===== src/rtl/mem_1r1w_masked_48x64_port.sv =====
// rtl/mem_1r1w_masked_48x64_port.sv - request-side port controller for the 48x64 byte-masked 1R1W SRAM
// Drives the macro W0/R0 ports, absorbs the 1-cycle read latency in a 3-entry response FIFO.
module mem_1r1w_masked_48x64_port #(
  parameter int DEPTH  = 48,
  parameter int ADDR_W = 6,
  parameter int DATA_W = 64,
  parameter int MASK_W = 8
) (
  input  logic              clock,
  input  logic              reset,
  input  logic              wr_valid,
  output logic              wr_ready,
  input  logic [ADDR_W-1:0] wr_addr,
  input  logic [DATA_W-1:0] wr_data,
  input  logic [MASK_W-1:0] wr_mask,
  output logic              wr_oob,
  input  logic              rd_req_valid,
  output logic              rd_req_ready,
  input  logic [ADDR_W-1:0] rd_req_addr,
  output logic              rd_resp_valid,
  input  logic              rd_resp_ready,
  output logic [DATA_W-1:0] rd_resp_data,
  output logic              rd_resp_err,
  output logic [ADDR_W-1:0] W0_addr,
  output logic              W0_en,
  output logic [DATA_W-1:0] W0_data,
  output logic [MASK_W-1:0] W0_mask,
  output logic [ADDR_W-1:0] R0_addr,
  output logic              R0_en,
  input  logic [DATA_W-1:0] R0_data
);
  localparam int BYTE_W = DATA_W / MASK_W;
  localparam logic [ADDR_W:0] DEPTH_C = DEPTH[ADDR_W:0];

  logic              ready_q;
  logic              wr_fire, wr_in_range;
  logic              rd_fire, rd_in_range;
  logic              inf_valid, inf_err, inf_collide;
  logic [DATA_W-1:0] fwd_data;
  logic [MASK_W-1:0] fwd_mask;
  logic [DATA_W-1:0] cap_data;
  logic [DATA_W-1:0] fifo_data [3];
  logic [2:0]        fifo_err;
  logic [1:0]        wr_ptr, rd_ptr, count;
  logic [2:0]        outstanding;
  logic              push, pop;

  function automatic logic [1:0] ptr_next(input logic [1:0] p);
    return (p == 2'd2) ? 2'd0 : p + 2'd1;
  endfunction

  always_ff @(posedge clock or posedge reset) begin
    if (reset) ready_q <= 1'b0;
    else       ready_q <= 1'b1;
  end

  assign wr_ready    = ready_q;
  assign wr_fire     = wr_valid & ready_q;
  assign wr_in_range = {1'b0, wr_addr} < DEPTH_C;

  assign W0_en   = wr_fire & wr_in_range;
  assign W0_addr = wr_addr;
  assign W0_data = wr_data;
  assign W0_mask = wr_mask;

  // Reads are admitted only while the in-flight slot plus buffered entries leave room.
  assign outstanding  = {2'b00, inf_valid} + {1'b0, count};
  assign rd_req_ready = ready_q & (outstanding < 3'd3);
  assign rd_fire      = rd_req_valid & rd_req_ready;
  assign rd_in_range  = {1'b0, rd_req_addr} < DEPTH_C;

  assign R0_en   = rd_fire & rd_in_range;
  assign R0_addr = rd_req_addr;

  always_ff @(posedge clock or posedge reset) begin
    if (reset) begin
      wr_oob      <= 1'b0;
      inf_valid   <= 1'b0;
      inf_err     <= 1'b0;
      inf_collide <= 1'b0;
      fwd_data    <= '0;
      fwd_mask    <= '0;
    end else begin
      wr_oob      <= wr_fire & ~wr_in_range;
      inf_valid   <= rd_fire;
      inf_err     <= rd_fire & ~rd_in_range;
      inf_collide <= W0_en & R0_en & (wr_addr == rd_req_addr);
      fwd_data    <= wr_data;
      fwd_mask    <= wr_mask;
    end
  end

  // Same-cycle write bytes override the macro's pre-write read data.
  always_comb begin
    cap_data = '0;
    if (!inf_err) begin
      for (int i = 0; i < MASK_W; i++) begin
        cap_data[i*BYTE_W +: BYTE_W] = (inf_collide && fwd_mask[i]) ?
                                       fwd_data[i*BYTE_W +: BYTE_W] :
                                       R0_data[i*BYTE_W +: BYTE_W];
      end
    end
  end

  assign push = inf_valid;
  assign pop  = (count != 2'd0) & rd_resp_ready;

  always_ff @(posedge clock) begin
    if (push) fifo_data[wr_ptr] <= cap_data;
  end

  always_ff @(posedge clock or posedge reset) begin
    if (reset) begin
      wr_ptr   <= 2'd0;
      rd_ptr   <= 2'd0;
      count    <= 2'd0;
      fifo_err <= '0;
    end else begin
      if (push) begin
        fifo_err[wr_ptr] <= inf_err;
        wr_ptr           <= ptr_next(wr_ptr);
      end
      if (pop) rd_ptr <= ptr_next(rd_ptr);
      case ({push, pop})
        2'b10:   count <= count + 2'd1;
        2'b01:   count <= count - 2'd1;
        default: count <= count;
      endcase
    end
  end

  assign rd_resp_valid = (count != 2'd0);
  assign rd_resp_data  = rd_resp_valid ? fifo_data[rd_ptr] : '0;
  assign rd_resp_err   = rd_resp_valid & fifo_err[rd_ptr];
endmodule


===== config.mk =====
export PLATFORM = asap7
export DESIGN_NAME = mem_1r1w_masked_48x64_port
export DESIGN_NICKNAME = d
export VERILOG_FILES = /design/src/rtl/mem_1r1w_masked_48x64_port.sv
export SDC_FILE = /design/constraint.sdc
export NUM_CORES = 1
export LEC_CHECK = 0
export ABC_AREA = 1
export BUFFER_PORTS_ARGS = -buffer_cell BUFx3_ASAP7_75t_R
export CORE_ASPECT_RATIO = 1.4
export CORE_UTILIZATION = 45
export CORNER = WC
export DETAILED_ROUTE_END_ITERATION = 10
export PLACE_DENSITY_LB_ADDON = 0.25
export SLEW_MARGIN = 30
export SYNTH_ARGS = -nofsm -noshare
export SYNTH_HDL_FRONTEND = slang
export SYNTH_SLANG_ARGS = --single-unit

===== constraint.sdc =====
# times in ps, capacitances in fF
create_clock -name clock -period 804 [get_ports clock]
set_input_delay 120.6 -clock clock [delete_from_list [all_inputs] [get_ports clock]]
set_output_delay 120.6 -clock clock [all_outputs]
set_load 0.5 [all_outputs]

===== asap7_excerpts/config.mk =====
# Some lines of asap7/config.mk
# The design's config.mk overrides what is set with ?=.
export DONT_USE_CELLS          = *x1p*_ASAP7* *xp*_ASAP7*
export DONT_USE_CELLS          += SDF* ICG*
export IO_PLACER_H             ?= M4
export IO_PLACER_V             ?= M5
export PLACE_DENSITY ?= 0.60
export MIN_ROUTING_LAYER       ?= M2
export MIN_CLK_ROUTING_LAYER   ?= M4
export MAX_ROUTING_LAYER       ?= M7

===== asap7_excerpts/tech.lef =====
# Some lines of asap7/lef/asap7_tech_1x_201209.lef
LAYER M2
  TYPE ROUTING ;
  DIRECTION HORIZONTAL ;
  WIDTH 0.018 ;
  PITCH 0.045 0.036 ;
END M2
LAYER M3
  TYPE ROUTING ;
  DIRECTION VERTICAL ;
  PITCH 0.036 ;
  WIDTH 0.018 ;
END M3
LAYER M4
  TYPE ROUTING ;
  DIRECTION HORIZONTAL ;
  PITCH 0.048 ;
  WIDTH 0.024 ;
END M4
LAYER M5
  TYPE ROUTING ;
  DIRECTION VERTICAL ;
  PITCH 0.048 ;
  WIDTH 0.024 ;
END M5
LAYER M6
  TYPE ROUTING ;
  DIRECTION HORIZONTAL ;
  PITCH 0.064 ;
  WIDTH 0.032 ;
END M6
LAYER M7
  TYPE ROUTING ;
  DIRECTION VERTICAL ;
  PITCH 0.064 ;
  WIDTH 0.032 ;
  TYPE ROUTING ;
  DIRECTION VERTICAL ;
END M7
# Some lines of asap7/lef/asap7sc7p5t_28_R_1x_220121a.lef
SITE asap7sc7p5t
  CLASS CORE ;
  SIZE 0.054 BY 0.270 ;
END asap7sc7p5t

===== asap7_excerpts/setRC.tcl =====
# Some lines of asap7/setRC.tcl
# Resistance in kohm and capacitance in fF, per um of wire. Final timing uses extracted values instead.
set_layer_rc -layer M2 -resistance 4.62311E-02 -capacitance 1.84542E-01
set_layer_rc -layer M3 -resistance 3.63251E-02 -capacitance 1.53955E-01
set_layer_rc -layer M4 -resistance 2.03083E-02 -capacitance 1.89434E-01
set_layer_rc -layer M5 -resistance 1.93005E-02 -capacitance 1.71593E-01
set_layer_rc -layer M6 -resistance 1.18619E-02 -capacitance 1.76146E-01
set_layer_rc -layer M7 -resistance 1.25311E-02 -capacitance 1.47030E-01
set_wire_rc -signal -resistance 3.23151E-02 -capacitance 1.73323E-01
set_wire_rc -clock -resistance 5.13971E-02 -capacitance 1.44549E-01

===== asap7_excerpts/cells.lib =====
/* Parts of the Liberty data used for synthesis and timing (excerpt, values as in the source). It
   holds, for a selection of cell families, the type with the most total area after synthesis of run
   1. It also covers part of the worst setup path after synthesis of run 1. Delay tables are given
   for some arcs of that path, cut to the rows and columns near its slews and loads. Of an arc's
   conditions, only those that set its delay on the path are kept. Further tables are examples, with
   their first few index points only. All files have the units and conditions of the first.
   Everything else is left out. */
/* asap7/lib/NLDM/asap7sc7p5t_AO_RVT_SS_nldm_211120.lib.gz */
library (asap7sc7p5t_AO_RVT_SS_nldm_211120) {
  delay_model : table_lookup;
  capacitive_load_unit (1,ff);
  leakage_power_unit : "1pW";
  time_unit : "1ps";
  voltage_unit : "1V";
  nom_temperature : 100;
  nom_voltage : 0.63;
  operating_conditions (PVT_0P63V_100C) {
    process : 1;
    temperature : 100;
    voltage : 0.63;
  }
  lu_table_template (delay_template_7x7_x1) {
    variable_1 : input_net_transition;
    variable_2 : total_output_net_capacitance;
  }
  cell (AOI21x1_ASAP7_75t_R) {
    area : 0.11664;
    leakage_power () {
      value : 1808.77;
    }
    pin (Y) {
      direction : output;
      function : "(!A1 * !B) + (!A2 * !B)";
      max_capacitance : 23.04;
    }
    pin (A1) {
      direction : input;
      capacitance : 1.02945;
      rise_capacitance : 1.02081;
      fall_capacitance : 1.02945;
    }
    pin (A2) {
      direction : input;
      capacitance : 0.885352;
      rise_capacitance : 0.885352;
      fall_capacitance : 0.883103;
    }
    pin (B) {
      direction : input;
      capacitance : 1.06635;
      rise_capacitance : 1.06635;
      fall_capacitance : 1.06424;
    }
  }
  cell (AOI22x1_ASAP7_75t_R) {
    area : 0.1458;
    pin (Y) {
      direction : output;
      function : "(!A1 * !B1) + (!A1 * !B2) + (!A2 * !B1) + (!A2 * !B2)";
      max_capacitance : 46.08;
      timing () {
        related_pin : "B1";
        timing_sense : negative_unate;
        timing_type : combinational;
        when : "(!A1 * A2 * B2)";
        cell_rise (delay_template_7x7_x1) {
          index_1 ("20, 40, 80");
          index_2 ("0.72, 1.44");
          values ( \
            "22.141, 26.7896", \
            "26.8379, 31.8662", \
            "33.1966, 39.2999" \
          );
        }
      }
    }
    pin (A1) {
      direction : input;
      capacitance : 0.987656;
      rise_capacitance : 0.987656;
      fall_capacitance : 0.974567;
    }
    pin (A2) {
      direction : input;
      capacitance : 1.12209;
      rise_capacitance : 1.12209;
      fall_capacitance : 1.12164;
    }
    pin (B1) {
      direction : input;
      capacitance : 0.901128;
      rise_capacitance : 0.901128;
      fall_capacitance : 0.89825;
    }
    pin (B2) {
      direction : input;
      capacitance : 1.03835;
      rise_capacitance : 1.02874;
      fall_capacitance : 1.03835;
    }
  }
}
/* asap7/lib/NLDM/asap7sc7p5t_INVBUF_RVT_SS_nldm_220122.lib.gz */
library (asap7sc7p5t_INVBUF_RVT_SS_nldm_211120) {
  lu_table_template (delay_template_7x7_x1) {
    variable_1 : input_net_transition;
    variable_2 : total_output_net_capacitance;
  }
  cell (BUFx2_ASAP7_75t_R) {
    area : 0.0729;
    leakage_power () {
      value : 1885.9;
    }
    pin (Y) {
      direction : output;
      function : "A";
      max_capacitance : 92.16;
      timing () {
        related_pin : "A";
        timing_sense : positive_unate;
        timing_type : combinational;
        cell_fall (delay_template_7x7_x1) {
          index_1 ("20, 40, 80");
          index_2 ("5.76, 11.52");
          values ( \
            "45.5072, 60.0092", \
            "52.5143, 66.8659", \
            "64.2226, 78.8034" \
          );
        }
      }
    }
    pin (A) {
      direction : input;
      capacitance : 0.5065;
      rise_capacitance : 0.5065;
      fall_capacitance : 0.506375;
    }
  }
}
/* asap7/lib/NLDM/asap7sc7p5t_SEQ_RVT_SS_nldm_220123.lib */
library (asap7sc7p5t_SEQ_RVT_SS_nldm_220123) {
  lu_table_template (delay_template_7x7) {
    variable_1 : input_net_transition;
    variable_2 : total_output_net_capacitance;
  }
  power_lut_template (passive_power_template_7x1) {
    variable_1 : input_transition_time;
  }
  cell (DFFASRHQNx1_ASAP7_75t_R) {
    area : 0.37908;
    pin (QN) {
      direction : output;
      function : "IQN";
      max_capacitance : 46.08;
      timing () {
        related_pin : "CLK";
        timing_sense : non_unate;
        timing_type : rising_edge;
        cell_fall (delay_template_7x7) {
          index_1 ("5, 10, 20");
          index_2 ("1.44, 2.88, 5.76");
          values ( \
            "89.6984, 103.894, 124.444", \
            "91.5516, 105.75, 126.286", \
            "95.2297, 109.433, 129.978" \
          );
        }
      }
    }
    pin (CLK) {
      direction : input;
      capacitance : 0.433982;
      rise_capacitance : 0.433982;
      fall_capacitance : 0.433396;
    }
    pin (D) {
      direction : input;
      capacitance : 0.527811;
      rise_capacitance : 0.527811;
      fall_capacitance : 0.521693;
    }
    pin (RESETN) {
      direction : input;
      capacitance : 0.704025;
      rise_capacitance : 0.704025;
      fall_capacitance : 0.701066;
    }
    pin (SETN) {
      direction : input;
      capacitance : 1.02641;
      rise_capacitance : 1.02641;
      fall_capacitance : 1.0259;
    }
    ff (IQN,IQNN) {
      clear : "!SETN";
      clocked_on : "CLK";
      next_state : "!D";
      preset : "!RESETN";
    }
  }
  cell (DFFHQNx1_ASAP7_75t_R) {
    area : 0.2916;
    leakage_power () {
      value : 3148.24;
    }
    pin (QN) {
      direction : output;
      function : "IQN";
      max_capacitance : 46.08;
    }
    pin (CLK) {
      direction : input;
      capacitance : 0.446638;
      rise_capacitance : 0.446567;
      fall_capacitance : 0.446638;
      internal_power () {
        when : "(!D * !QN)";
        fall_power (passive_power_template_7x1) {
          index_1 ("5, 10, 20");
          values ( \
            "0.451302, 0.449199, 0.445102" \
          );
        }
      }
    }
    pin (D) {
      direction : input;
      capacitance : 0.524726;
      rise_capacitance : 0.524726;
      fall_capacitance : 0.518657;
    }
    ff (IQN,IQNN) {
      clocked_on : "CLK";
      next_state : "!D";
    }
  }
}
/* asap7/lib/NLDM/asap7sc7p5t_SIMPLE_RVT_SS_nldm_211120.lib.gz */
library (asap7sc7p5t_SIMPLE_RVT_SS_nldm_211120) {
  lu_table_template (delay_template_7x7_x1) {
    variable_1 : input_net_transition;
    variable_2 : total_output_net_capacitance;
  }
  cell (NAND2x1_ASAP7_75t_R) {
    area : 0.08748;
    leakage_power () {
      value : 1019.9;
    }
    pin (Y) {
      direction : output;
      function : "(!A) + (!B)";
      max_capacitance : 46.08;
    }
    pin (A) {
      direction : input;
      capacitance : 0.924899;
      rise_capacitance : 0.924899;
      fall_capacitance : 0.89242;
    }
    pin (B) {
      direction : input;
      capacitance : 0.924444;
      rise_capacitance : 0.924352;
      fall_capacitance : 0.924444;
    }
  }
  cell (NOR2x1_ASAP7_75t_R) {
    area : 0.08748;
    leakage_power () {
      value : 1352.53;
    }
    pin (Y) {
      direction : output;
      function : "(!A * !B)";
      max_capacitance : 46.08;
      timing () {
        related_pin : "B";
        timing_sense : negative_unate;
        timing_type : combinational;
        cell_fall (delay_template_7x7_x1) {
          index_1 ("40, 80");
          index_2 ("1.44, 2.88, 5.76");
          values ( \
            "25.8017, 33.9297, 48.0459", \
            "35.2207, 46.3748, 63.4005" \
          );
        }
      }
    }
    pin (A) {
      direction : input;
      capacitance : 0.940205;
      rise_capacitance : 0.913092;
      fall_capacitance : 0.940205;
    }
    pin (B) {
      direction : input;
      capacitance : 0.955654;
      rise_capacitance : 0.955654;
      fall_capacitance : 0.953931;
    }
  }
}

The excerpt's cells in the synthesized netlist of run 1
Instances and area
  DFFHQNx1: count 192, total area 55.987 um^2
  DFFASRHQNx1: count 86, total area 32.601 um^2
  AOI21x1: count 260, total area 30.326 um^2
  NOR2x1: count 203, total area 17.758 um^2
  NAND2x1: count 137, total area 11.985 um^2
  AOI22x1: count 64, total area 9.331 um^2
  BUFx2: count 126, total area 9.185 um^2
  other types (20): count 429, total area 32.178 um^2
  all cells: count 1497, total area 199.352 um^2

Slew, load and delay along the worst setup path after synthesis of run 1
OpenSTA, ideal clock, no wires.
Start of the path
  kind: register -> output
  clock arrival at the launching flip-flop: 0.0 ps
Arc by arc
  DFFASRHQNx1: timing arc CLK to QN, edges rise to fall, slew at the input 0.0 ps, load 2.41 fF, cell delay 97.4 ps, arrival at the output 97.4 ps
  INVx1: timing arc A to Y, edges fall to rise, slew at the input 55.1 ps, load 1.97 fF, cell delay 34.5 ps, arrival at the output 131.9 ps
  NOR2x1: timing arc B to Y, edges rise to fall, slew at the input 42.2 ps, load 1.52 fF, cell delay 26.8 ps, arrival at the output 158.7 ps
  BUFx2: timing arc A to Y, edges fall to fall, slew at the input 35.8 ps, load 7.09 fF, cell delay 54.4 ps, arrival at the output 213.1 ps
  BUFx2: timing arc A to Y, edges fall to fall, slew at the input 42.1 ps, load 8.98 fF, cell delay 61.2 ps, arrival at the output 274.3 ps
  AOI22x1: timing arc B1 to Y, edges fall to rise, slew at the input 51.2 ps, load 0.89 fF, cell delay 29.9 ps, arrival at the output 304.1 ps
  AOI21x1: timing arc A2 to Y, edges rise to fall, slew at the input 38.5 ps, load 0.50 fF, cell delay 17.0 ps, arrival at the output 321.1 ps
End of the path
  arrival: 321.1 ps
  data required time: 683.4 ps
  setup slack: 362.3 ps

==> results.json, run 1 <==
{
  "skew_ps": 11.81,
  "wl_m3_um": 1975,
  "syn2layout_area_growth_pct": 17.96,
  "worstPathRequired_ps": 683,
  "r2r-start": "inf_valid$_DFF_PP0_",
  "cpPeakStageDelay_ps": 121,
  "final.period_utilization": 0.8805,
  "grt_start_max_net_pins": 62,
  "combinationalPowerShare": 0.488,
  "clk_pin_slew_ps": 23,
  "worst-r2r-cell-count": 7,
  "cts.sinks": 278,
  "holdWs_ps": 9.590,
  "postCtsSetupBuffers": 0,
  "synth_seq_cells": 278,
  "grtUsageTotal": 0.09147,
  "drt_wl_total_um": 4057,
  "avgViaCountPerCell": 6.376,
  "setup_viol": 0,
  "pwr-share-seq": 0.362,
  "p_leak_nw": 2491,
  "design_area_um2": 235.1,
  "cts_max_level": 1,
  "rsz0062_at_grt": "no",
  "final_cells": 2028,
  "clk_latency_ps": 121,
  "grt_pass1_vias": 12470,
  "setup-tns-final_ps": 0,
  "cts_resized": 0,
  "drv_slew": 0,
  "crit_family": "buffers and inverters",
  "place_hpwl_um": 2947,
  "rows": 91,
  "maxCapViolations": 0,
  "peakVddDrop_v": 0.003293,
  "cts_root_buffer": "BUFx8",
  "hold_viol_final": 0,
  "synth-adder-area-share": 0,
  "syn-cell-area_um2": 199.4,
  "vias": 12930,
  "path_buf_inv": 3,
  "seq_area_frac_synth": 0.4444,
  "start_util": 0.4581,
  "avgSynthCellArea_um2": 0.1332,
  "hold_class": "primary input to asynchronous set/reset pin",
  "final_nets": 1989,
  "crit_slowest_cell": "DFFASRHQNx1",
  "endpoint_kind": "output port",
  "overflow": 0,
  "wl_m4_um": 424,
  "final_core_util": 0.5403,
  "period_minus_slack_ps": 707.9,
  "r2r_slack_ps": 304,
  "ctsHoldBuffers": 71,
  "port-buffer-count": 307,
  "yosys.area.top_type": "DFFHQNx1",
  "die_area_um2": 532.4,
  "synth_compound_area_frac": 0.2324,
  "ys_types": 27,
  "synth_xor_area_frac": 0.006436,
  "regToRegEndpoint": "fifo_data[2][30]$_DFFE_PP_",
  "synth_comb_area_leader": "compound AO/OA/AOI/OAI gates",
  "cts_tree": "done",
  "drive_above_1_share": 0.2530,
  "path_cells": "NAND2x1 -> INVx5 -> BUFx2 -> NAND2x1 -> AOI21x1 -> BUFx3",
  "crit_path_max_fanout": 54,
  "synth_top_cells_by_area": "DFFHQNx1 (28%), DFFASRHQNx1 (16%), AOI21x1 (15%)",
  "die_w_um": 19.79,
  "setup.worst_path.class": "flop to output port",
  "cpMostUsedCell": "NAND2x1",
  "netlist_instances": 1497,
  "p_switching_mw": 0.5537,
  "wire_per_inst_um": 2.000,
  "synth_top_area_share": 0.2808,
  "slew_headroom": 0.2523,
  "clkPwrFrac": 0.150,
  "diodes": 0,
  "drc": 0,
  "critPathLaunchType": "flop",
  "top_layer_used": "M5",
  "io_pins": 308,
  "dp.cells": 1919,
  "internal_power_mw": 0.9577,
  "die_h_um": 26.90,
  "core-area_um2": 435.2,
  "drt_first_iter_violations": 218,
  "grt_pass1_wl_um": 6356,
  "cts_buffer_depth": 3,
  "cts_buffers": 16,
  "postRouteAntennaNets": 0,
  "placed_area_um2": 221.9,
  "wl_m2_um": 1501,
  "fmax_mhz": 1413,
  "drt-pass1-iter-count": 3,
  "yosys_warnings": 1,
  "p_sw_frac": 0.3657,
  "status": "complete, no violations",
  "p_per_area_mw_per_mm2": 6438,
  "yosys.area_share.simple": 0.1862,
  "place.gp.congestion": 0.5619,
  "cp.arrival_ps": 587,
  "worst_pin_slew_ps": 239.3
}
-- worst reg2reg max path, delay by kind of cell (launching register included) --
family	cells	stage delay, ps
AO/OA/AOI/OAI	1	24
AND/OR/NAND/NOR	2	113
buffers and inverters	4	194
flip-flops	1	140
-- layout make-up --
cell class	instances	area [µm²]
flip-flops and latches	278	88.59
repair buffers	415	37.03
clock buffers	24	5.876
clock inverters	4	0.3208
inverters	211	9.477
multi-input cells	827	84.74
tie cells	87	3.805
well taps	182	5.307
fillers	2223	200.0
-- flip-flops by register name, indices dropped and copies added (netlist names) --
signal and count:
fifo_err 3, inf_err 1, inf_valid 1, fifo_data 192
wr_oob 1, fwd_mask 8, inf_collide 1, fwd_data 64
count 2, wr_ready 1, wr_ptr 2, rd_ptr 2
-- cell usage after synthesis, drive strengths merged --
master     instances
OA21               1
TIEHI              1
OR2                8
AO21              71
NAND3              3
XOR2               5
AOI21            260
BUF              180
AND3               5
OAI22              1
XNOR2              3
AOI22             64
DFFASRHQN         86
NAND2            137
DFFHQN           192
OA31               1
NOR3               1
OR3               64
INV              211
NOR2             203
-- worst max-delay path by stage --
stage                          start  slack, ps              endpoint  cells past startpoint
2_1_floorplan                  reset        284  count[0]$_DFFE_PP0P_                      1
3_3_place_gp   rd_ptr[1]$_DFFE_PP0P_        215      rd_resp_data[45]                      6
3_5_place_dp   rd_ptr[1]$_DFFE_PP0P_        228      rd_resp_data[42]                      6
4_1_cts        rd_ptr[1]$_DFFE_PP0P_         95      rd_resp_data[41]                      6
5_1_grt        rd_ptr[1]$_DFFE_PP0P_         74      rd_resp_data[42]                      6
6_report       rd_ptr[1]$_DFFE_PP0P_         96      rd_resp_data[41]                      6
-- layout by cell type, fill, tap and decap left out, types with 5 or more instances in the layout --
cell type | synthesis | routed
AND3x1 | 5 | 5
AO21x1 | 71 | 71
AOI21x1 | 260 | 260
AOI22x1 | 64 | 64
BUFx16f | 0 | 20
BUFx2 | 126 | 87
BUFx3 | 33 | 314
BUFx6f | 6 | 8
BUFx8 | 0 | 6
DFFASRHQNx1 | 86 | 86
DFFHQNx1 | 192 | 192
INVx1 | 209 | 205
INVx3 | 1 | 5
NAND2x1 | 137 | 137
NOR2x1 | 203 | 203
OR2x2 | 8 | 8
OR3x1 | 64 | 64
TIEHIx1 | 1 | 87
XOR2x2 | 5 | 5
-- metrics by stage --
| stage | power [mW] | worst slack [ps] |
|---|---|---|
| 2_1_floorplan | 1.121 | 284.2 |
| 3_3_place_gp | 1.286 | 214.6 |
| 3_5_place_dp | 1.294 | 227.7 |
| 4_1_cts | 1.523 | 95.22 |
| 5_1_grt | 1.579 | 73.75 |
| 6_report | 1.514 | 96.11 |
-- routing by layer --
metal | track usage | vias up
M1 | - | 5235
M2 | 0.2001 | 6860
M3 | 0.1898 | 682
M4 | 0.03230 | 153
M5 | 0.02422 | 0
M6 | 0 | 0
M7 | 0 | -
-- power groups by stage --
stage                     combinational [mW]  sequential [mW]  clock (mW)
final                                  0.739            0.548       0.227
after global routing                   0.787            0.553       0.239
after CTS                              0.744            0.548       0.231
after detailed placement               0.736            0.558           0
after global placement                 0.729            0.557           0
after floorplan                        0.568            0.553           0
-- cell families after synthesis --
logic type	Yosys count
buffers and inverters	391
flip-flops	278
AND/OR/NAND/NOR	421
other	1
XOR/XNOR	8
AO/OA/AOI/OAI	398
(Power assumes the default switching activity.)
==> run 2, diff against run 1 <==
--- a/config.mk
+++ b/config.mk
@@ -8,6 +8,8 @@
 export ABC_AREA = 1
 export BUFFER_PORTS_ARGS = -buffer_cell BUFx3_ASAP7_75t_R
+export CELL_PAD_IN_SITES_DETAIL_PLACEMENT = 1
+export CELL_PAD_IN_SITES_GLOBAL_PLACEMENT = 2
 export CORE_ASPECT_RATIO = 1.4
-export CORE_UTILIZATION = 45
+export CORE_UTILIZATION = 39
 export CORNER = WC
 export DETAILED_ROUTE_END_ITERATION = 10
==> constraint.sdc (replaced) <==
# times in ps, capacitances in fF
create_clock -name clock -period 804 [get_ports clock]
set_input_delay 120.6 -clock clock [delete_from_list [all_inputs] [get_ports clock]]
set_output_delay 120.6 -clock clock [all_outputs]
set_load 2 [all_outputs]
==> run 2 against run 1 <==
Sequential cell count stayed put. First-iteration DRC count is 9.6% higher. Cell area is 0.82% higher. Critical endpoint is now rd_resp_data[17].
==> results.json, run 2 (same netlist as run 1, synthesis figures left out) <==
{
  "status": "complete, no violations",
  "overflow": 0,
  "maxCapViolations": 0,
  "cts_resized": 0,
  "period_minus_slack_ps": 724.5,
  "grtUsageTotal": 0.08935,
  "largest_reg_flops": 192,
  "cts_max_level": 1,
  "die_w_um": 21.11,
  "drive_above_1_share": 0.2534,
  "fmax_mhz": 1380,
  "final_nets": 1990,
  "die_area_um2": 606.8,
  "hold_end": "fwd_data[31]$_DFF_PP0_",
  "die_h_um": 28.75,
  "seqCellArea_um2": 88.59,
  "layout_common_cells": "BUFx3 (314), AOI21x1 (260), INVx1 (205)",
  "critPathLaunchType": "flop",
  "place.gp.congestion": 0.5461,
  "regToRegEndpoint": "fifo_data[2][30]$_DFFE_PP_",
  "r2r-start": "inf_valid$_DFF_PP0_",
  "hp-start": "wr_data[31]",
  "io_pins": 308,
  "p_leak_nw": 2514,
  "setup-tns-final_ps": 0,
  "place_hpwl_um": 3294,
  "skew_ps": 9.700,
  "use_m2": 0.1955,
  "drt_wl_total_um": 4526,
  "drv_slew": 0,
  "grt_pass1_vias": 13149,
  "n_fill_cell": 3289,
  "final_common_cell": "BUFx3",
  "hold_viol_final": 0,
  "grt_start_max_net_pins": 66,
  "vias": 13201,
  "reg.largest.list": "fifo_data x192, fwd_data x64, fwd_mask x8",
  "setup.worst_path.class": "flop to output port",
  "syn2layout_area_growth_pct": 18.93,
  "clk_latency_ps": 121,
  "grt_pass1_wl_um": 7053,
  "postRouteAntennaNets": 0,
  "multiInputGateArea_um2": 84.74,
  "placed_area_um2": 222.5,
  "core-area_um2": 504.4,
  "slew_headroom": 0.3330,
  "avgViaCountPerCell": 6.462,
  "grtUsagem4": 0.02516,
  "final_core_util": 0.4701,
  "grt_most_used_layer": "M2",
  "design_area_um2": 237.1,
  "drc": 0,
  "setup_viol": 0,
  "endpoint_kind": "output port",
  "worst-r2r-cell-count": 5,
  "worstHoldPathCells": 2,
  "r2r_slack_ps": 329,
  "final.period_utilization": 0.9011,
  "drt-pass1-iter-count": 3,
  "cp.arrival_ps": 604,
  "rows": 98,
  "peakVddDrop_v": 0.002239,
  "holdWs_ps": 22.59,
  "top_register": "fifo_data",
  "cts_buffers": 17,
  "p_per_area_mw_per_mm2": 6719,
  "cts_root_buffer": "BUFx8",
  "drt_first_iter_violations": 239,
  "worst_pin_slew_ps": 213.4,
  "cts_buffer_depth": 3,
  "cts_tree": "done",
  "wire_per_inst_um": 2.215,
  "cts.sinks": 278,
  "grtUsagem3": 0.1902,
  "hold_class": "primary input to flop",
  "clk_pin_slew_ps": 24,
  "diodes": 0,
  "crit_path_max_fanout": 18,
  "port-buffer-count": 307,
  "start_util": 0.3952,
  "worstPathRequired_ps": 683,
  "rsz0062_at_grt": "no"
}
-- run 2: where the power goes --
part	leakage (nW)	internal, mW	switching [mW]
clock	135	0.123	0.113
combinational	1540	0.341	0.465
sequential	838	0.512	0.0357
-- run 2: final cells by class --
cell class | instances | share of cell area
well taps | 196 | 0.02411
clock buffers | 24 | 0.02528
multi-input cells | 827 | 0.3574
flip-flops and latches | 278 | 0.3737
inverters | 211 | 0.03991
clock inverters | 5 | 0.002890
tie cells | 87 | 0.01605
repair buffers | 415 | 0.1607
-- run 2: what timing repair did --
| action | in CTS | in global routing |
|---|---|---|
| hold buffers | 71 | 2 |
| setup buffers | 0 | 0 |
| hold endpoints to repair | 71 | 5 |
-- run 2: how the worst max path moves through the flow --
| stage | start | to | slack [ps] | cells past startpoint |
|---|---|---|---|---|
| floorplan | reset | count[0]$_DFFE_PP0P_ | 284 | 1 |
| global placement | rd_ptr[1]$_DFFE_PP0P_ | rd_resp_data[54] | 216 | 6 |
| detailed placement | rd_ptr[1]$_DFFE_PP0P_ | rd_resp_data[50] | 215 | 6 |
| CTS | rd_ptr[1]$_DFFE_PP0P_ | rd_resp_data[53] | 81 | 6 |
| global route | count[0]$_DFFE_PP0P_ | rd_resp_data[18] | 48 | 7 |
| finish | count[0]$_DFFE_PP0P_ | rd_resp_data[17] | 80 | 7 |
-- run 2: routing by layer --
layer  share of wire  wire length, µm  vias to the layer above
M7                 0                0                        -
M6                 0                0                        0
M5             0.041              184                        2
M4             0.071              321                      167
M3              0.50             2250                      573
M2              0.39             1770                     7222
M1                 -                -                     5237
-- run 2: critical path: stages, from the launching register on --
cell and delay [ps]:
DFFASRHQNx1 131, NAND2x1 68, INVx4 40, BUFx16f 47, BUFx16f 44, BUFx6f 51
AOI21x1 29, BUFx3 34
-- run 2: stage by stage --
step	power [mW]	std cells	worst slack [ps]
after global placement	1.342	1929	216.1
after detailed placement	1.352	1933	215.3
after global routing	1.663	2043	48.13
after floorplan	1.170	1583	284.2
final	1.593	2043	79.53
after CTS	1.593	2033	80.85
==> run 3, diff against run 2 <==
==> constraint.sdc (replaced) <==
# times in ps, capacitances in fF
create_clock -name clock -period 804 [get_ports clock]
set_input_delay 80.4 -clock clock [delete_from_list [all_inputs] [get_ports clock]]
set_output_delay 80.4 -clock clock [all_outputs]
set_load 2 [all_outputs]
==> run 3 against run 2 <==
Non-clock buffer count up 78. Final cell count up 3.8%. Utilization up 0.76 points. Fmax up 7.0%. Setup slack better by 47 ps. Via count up 3.4%. Power down 1.1%. Worst hold slack worse by 17 ps.
==> results.json, run 3 (same netlist as run 1, synthesis figures left out) <==
{
  "status": "complete, no violations",
  "drt_first_iter_violations": 176,
  "cts_buffers": 17,
  "place_ws_ps": 243.8,
  "overflow": 0,
  "r2r-start": "inf_valid$_DFF_PP0_",
  "drv_slew": 0,
  "final_cells": 2121,
  "rsz0062_at_grt": "no",
  "worstHoldPathCells": 3,
  "grt_pass1_vias": 13667,
  "drt_wl_total_um": 4627,
  "clk_latency_ps": 122,
  "slew_headroom": 0.3667,
  "grt_start_max_net_pins": 57,
  "final_nets": 2068,
  "top_register": "fifo_data",
  "wire_per_inst_um": 2.182,
  "layout_setup_ws_ps": 126.7,
  "core-area_um2": 504.4,
  "final_common_cell": "BUFx3",
  "clk_pin_slew_ps": 22,
  "vias": 13649,
  "peakVddDrop_v": 0.002299,
  "cts_tree": "done",
  "die_h_um": 28.75,
  "crit_path_max_fanout": 33,
  "largest_reg_flops": 192,
  "cts_buffer_depth": 3,
  "p_leak_nw": 2542,
  "postCtsSetupBuffers": 0,
  "hp-start": "rd_req_addr[5]",
  "setup.worst_path.class": "flop to output port",
  "fmax_mhz": 1476,
  "place.gp.congestion": 0.5479,
  "grtUsageTotal": 0.09124,
  "drive_above_1_share": 0.2831,
  "syn2layout_area_growth_pct": 20.86,
  "worst_pin_slew_ps": 202.7,
  "critPathLaunchType": "flop",
  "grt_pass1_wl_um": 7211,
  "cts.sinks": 278,
  "layout_common_cells": "BUFx3 (316), AOI21x1 (260), INVx1 (206)",
  "endpoint_kind": "output port",
  "diodes": 0,
  "drt-pass1-iter-count": 3,
  "die_area_um2": 606.8,
  "cts_root_buffer": "BUFx8",
  "rows": 98,
  "cts_max_level": 1,
  "cp.arrival_ps": 597,
  "dp.cells": 1939,
  "port-buffer-count": 307,
  "reg.largest.list": "fifo_data x192, fwd_data x64, fwd_mask x8",
  "p_per_area_mw_per_mm2": 6538,
  "worst-r2r-cell-count": 5,
  "start_util": 0.3952,
  "hold_class": "primary input to flop",
  "final.period_utilization": 0.8424,
  "period_minus_slack_ps": 677.3,
  "place_hpwl_um": 3304,
  "r2r_slack_ps": 267,
  "skew_ps": 11.14,
  "die_w_um": 21.11,
  "setup-tns-final_ps": 0,
  "postRouteAntennaNets": 0,
  "io_pins": 308,
  "maxCapViolations": 0,
  "setup_viol": 0,
  "worstPathRequired_ps": 724,
  "drc": 0,
  "avgViaCountPerCell": 6.435,
  "hold_viol_final": 0,
  "startpoint": "count[0]$_DFFE_PP0P_"
}
run 3: changes by cell type in the layout (fill, tap and decap cells not counted), sizes merged:
| cell | previous run | this run |
|---|---|---|
| BUF | 439 | 517 |
| CKINVDC | 1 | 0 |
| INV | 215 | 216 |
run 3: metal layers:
layer	wire length (µm)	share of wire	GRT usage	vias to the layer above
M3	2327	0.50	0.1984	596
M2	1774	0.38	0.1947	7488
M4	336	0.073	0.02599	172
M7	0	0	0	-
M5	187	0.040	0.02378	0
M6	0	0	0	0
M1	-	-	-	5393
run 3: power by group:
group | internal (mW) | switching, mW
logic | 0.332 | 0.464
registers | 0.512 | 0.0354
clock network | 0.119 | 0.111
total | 0.962 | 0.610
run 3: cell type report:
cell class              instances  area [µm²]
fillers                      3408       263.4
multi-input cells             827       84.74
well taps                     196       5.715
flip-flops and latches        278       88.59
tie cells                      87       3.805
inverters                     211       9.462
clock buffers                  24       5.847
repair buffers                493       42.40
clock inverters                 5      0.3791
run 3: path summary, 6_finish.rpt:
check | to
max | rd_resp_data[2]
min | inf_err$_DFF_PP0_
max reg2reg | fifo_data[2][46]$_DFFE_PP_
min reg2reg | fifo_data[0][41]$_DFFE_PP_
max in group asynchronous | fwd_data[26]$_DFF_PP0_
min in group asynchronous | fwd_mask[0]$_DFF_PP0_
run 3: critical path: stages, from the launching register on:
cell and delay, ps:
DFFASRHQNx1 129, NAND2x1 69, INVx4 79, BUFx6f 76, AOI21x1 39, BUFx3 38
run 3: through the flow:
step                hold slack (ps)    util  total power, mW  instance area (µm²)
floorplan                     61.54       -            1.170                203.1
global placement              86.39  0.4403            1.339                222.1
detailed placement            86.52  0.4416            1.349                222.7
CTS                           1.475  0.4752            1.587                239.7
global route                  1.793  0.4777            1.645                240.9
finish                        5.439  0.4777            1.575                240.9
run 3: what timing repair did:
item                       4_1_cts  5_1_grt
hold buffers                   147        2
setup endpoints to repair        0        0
resized for setup                0        0
hold endpoints to repair        75       12
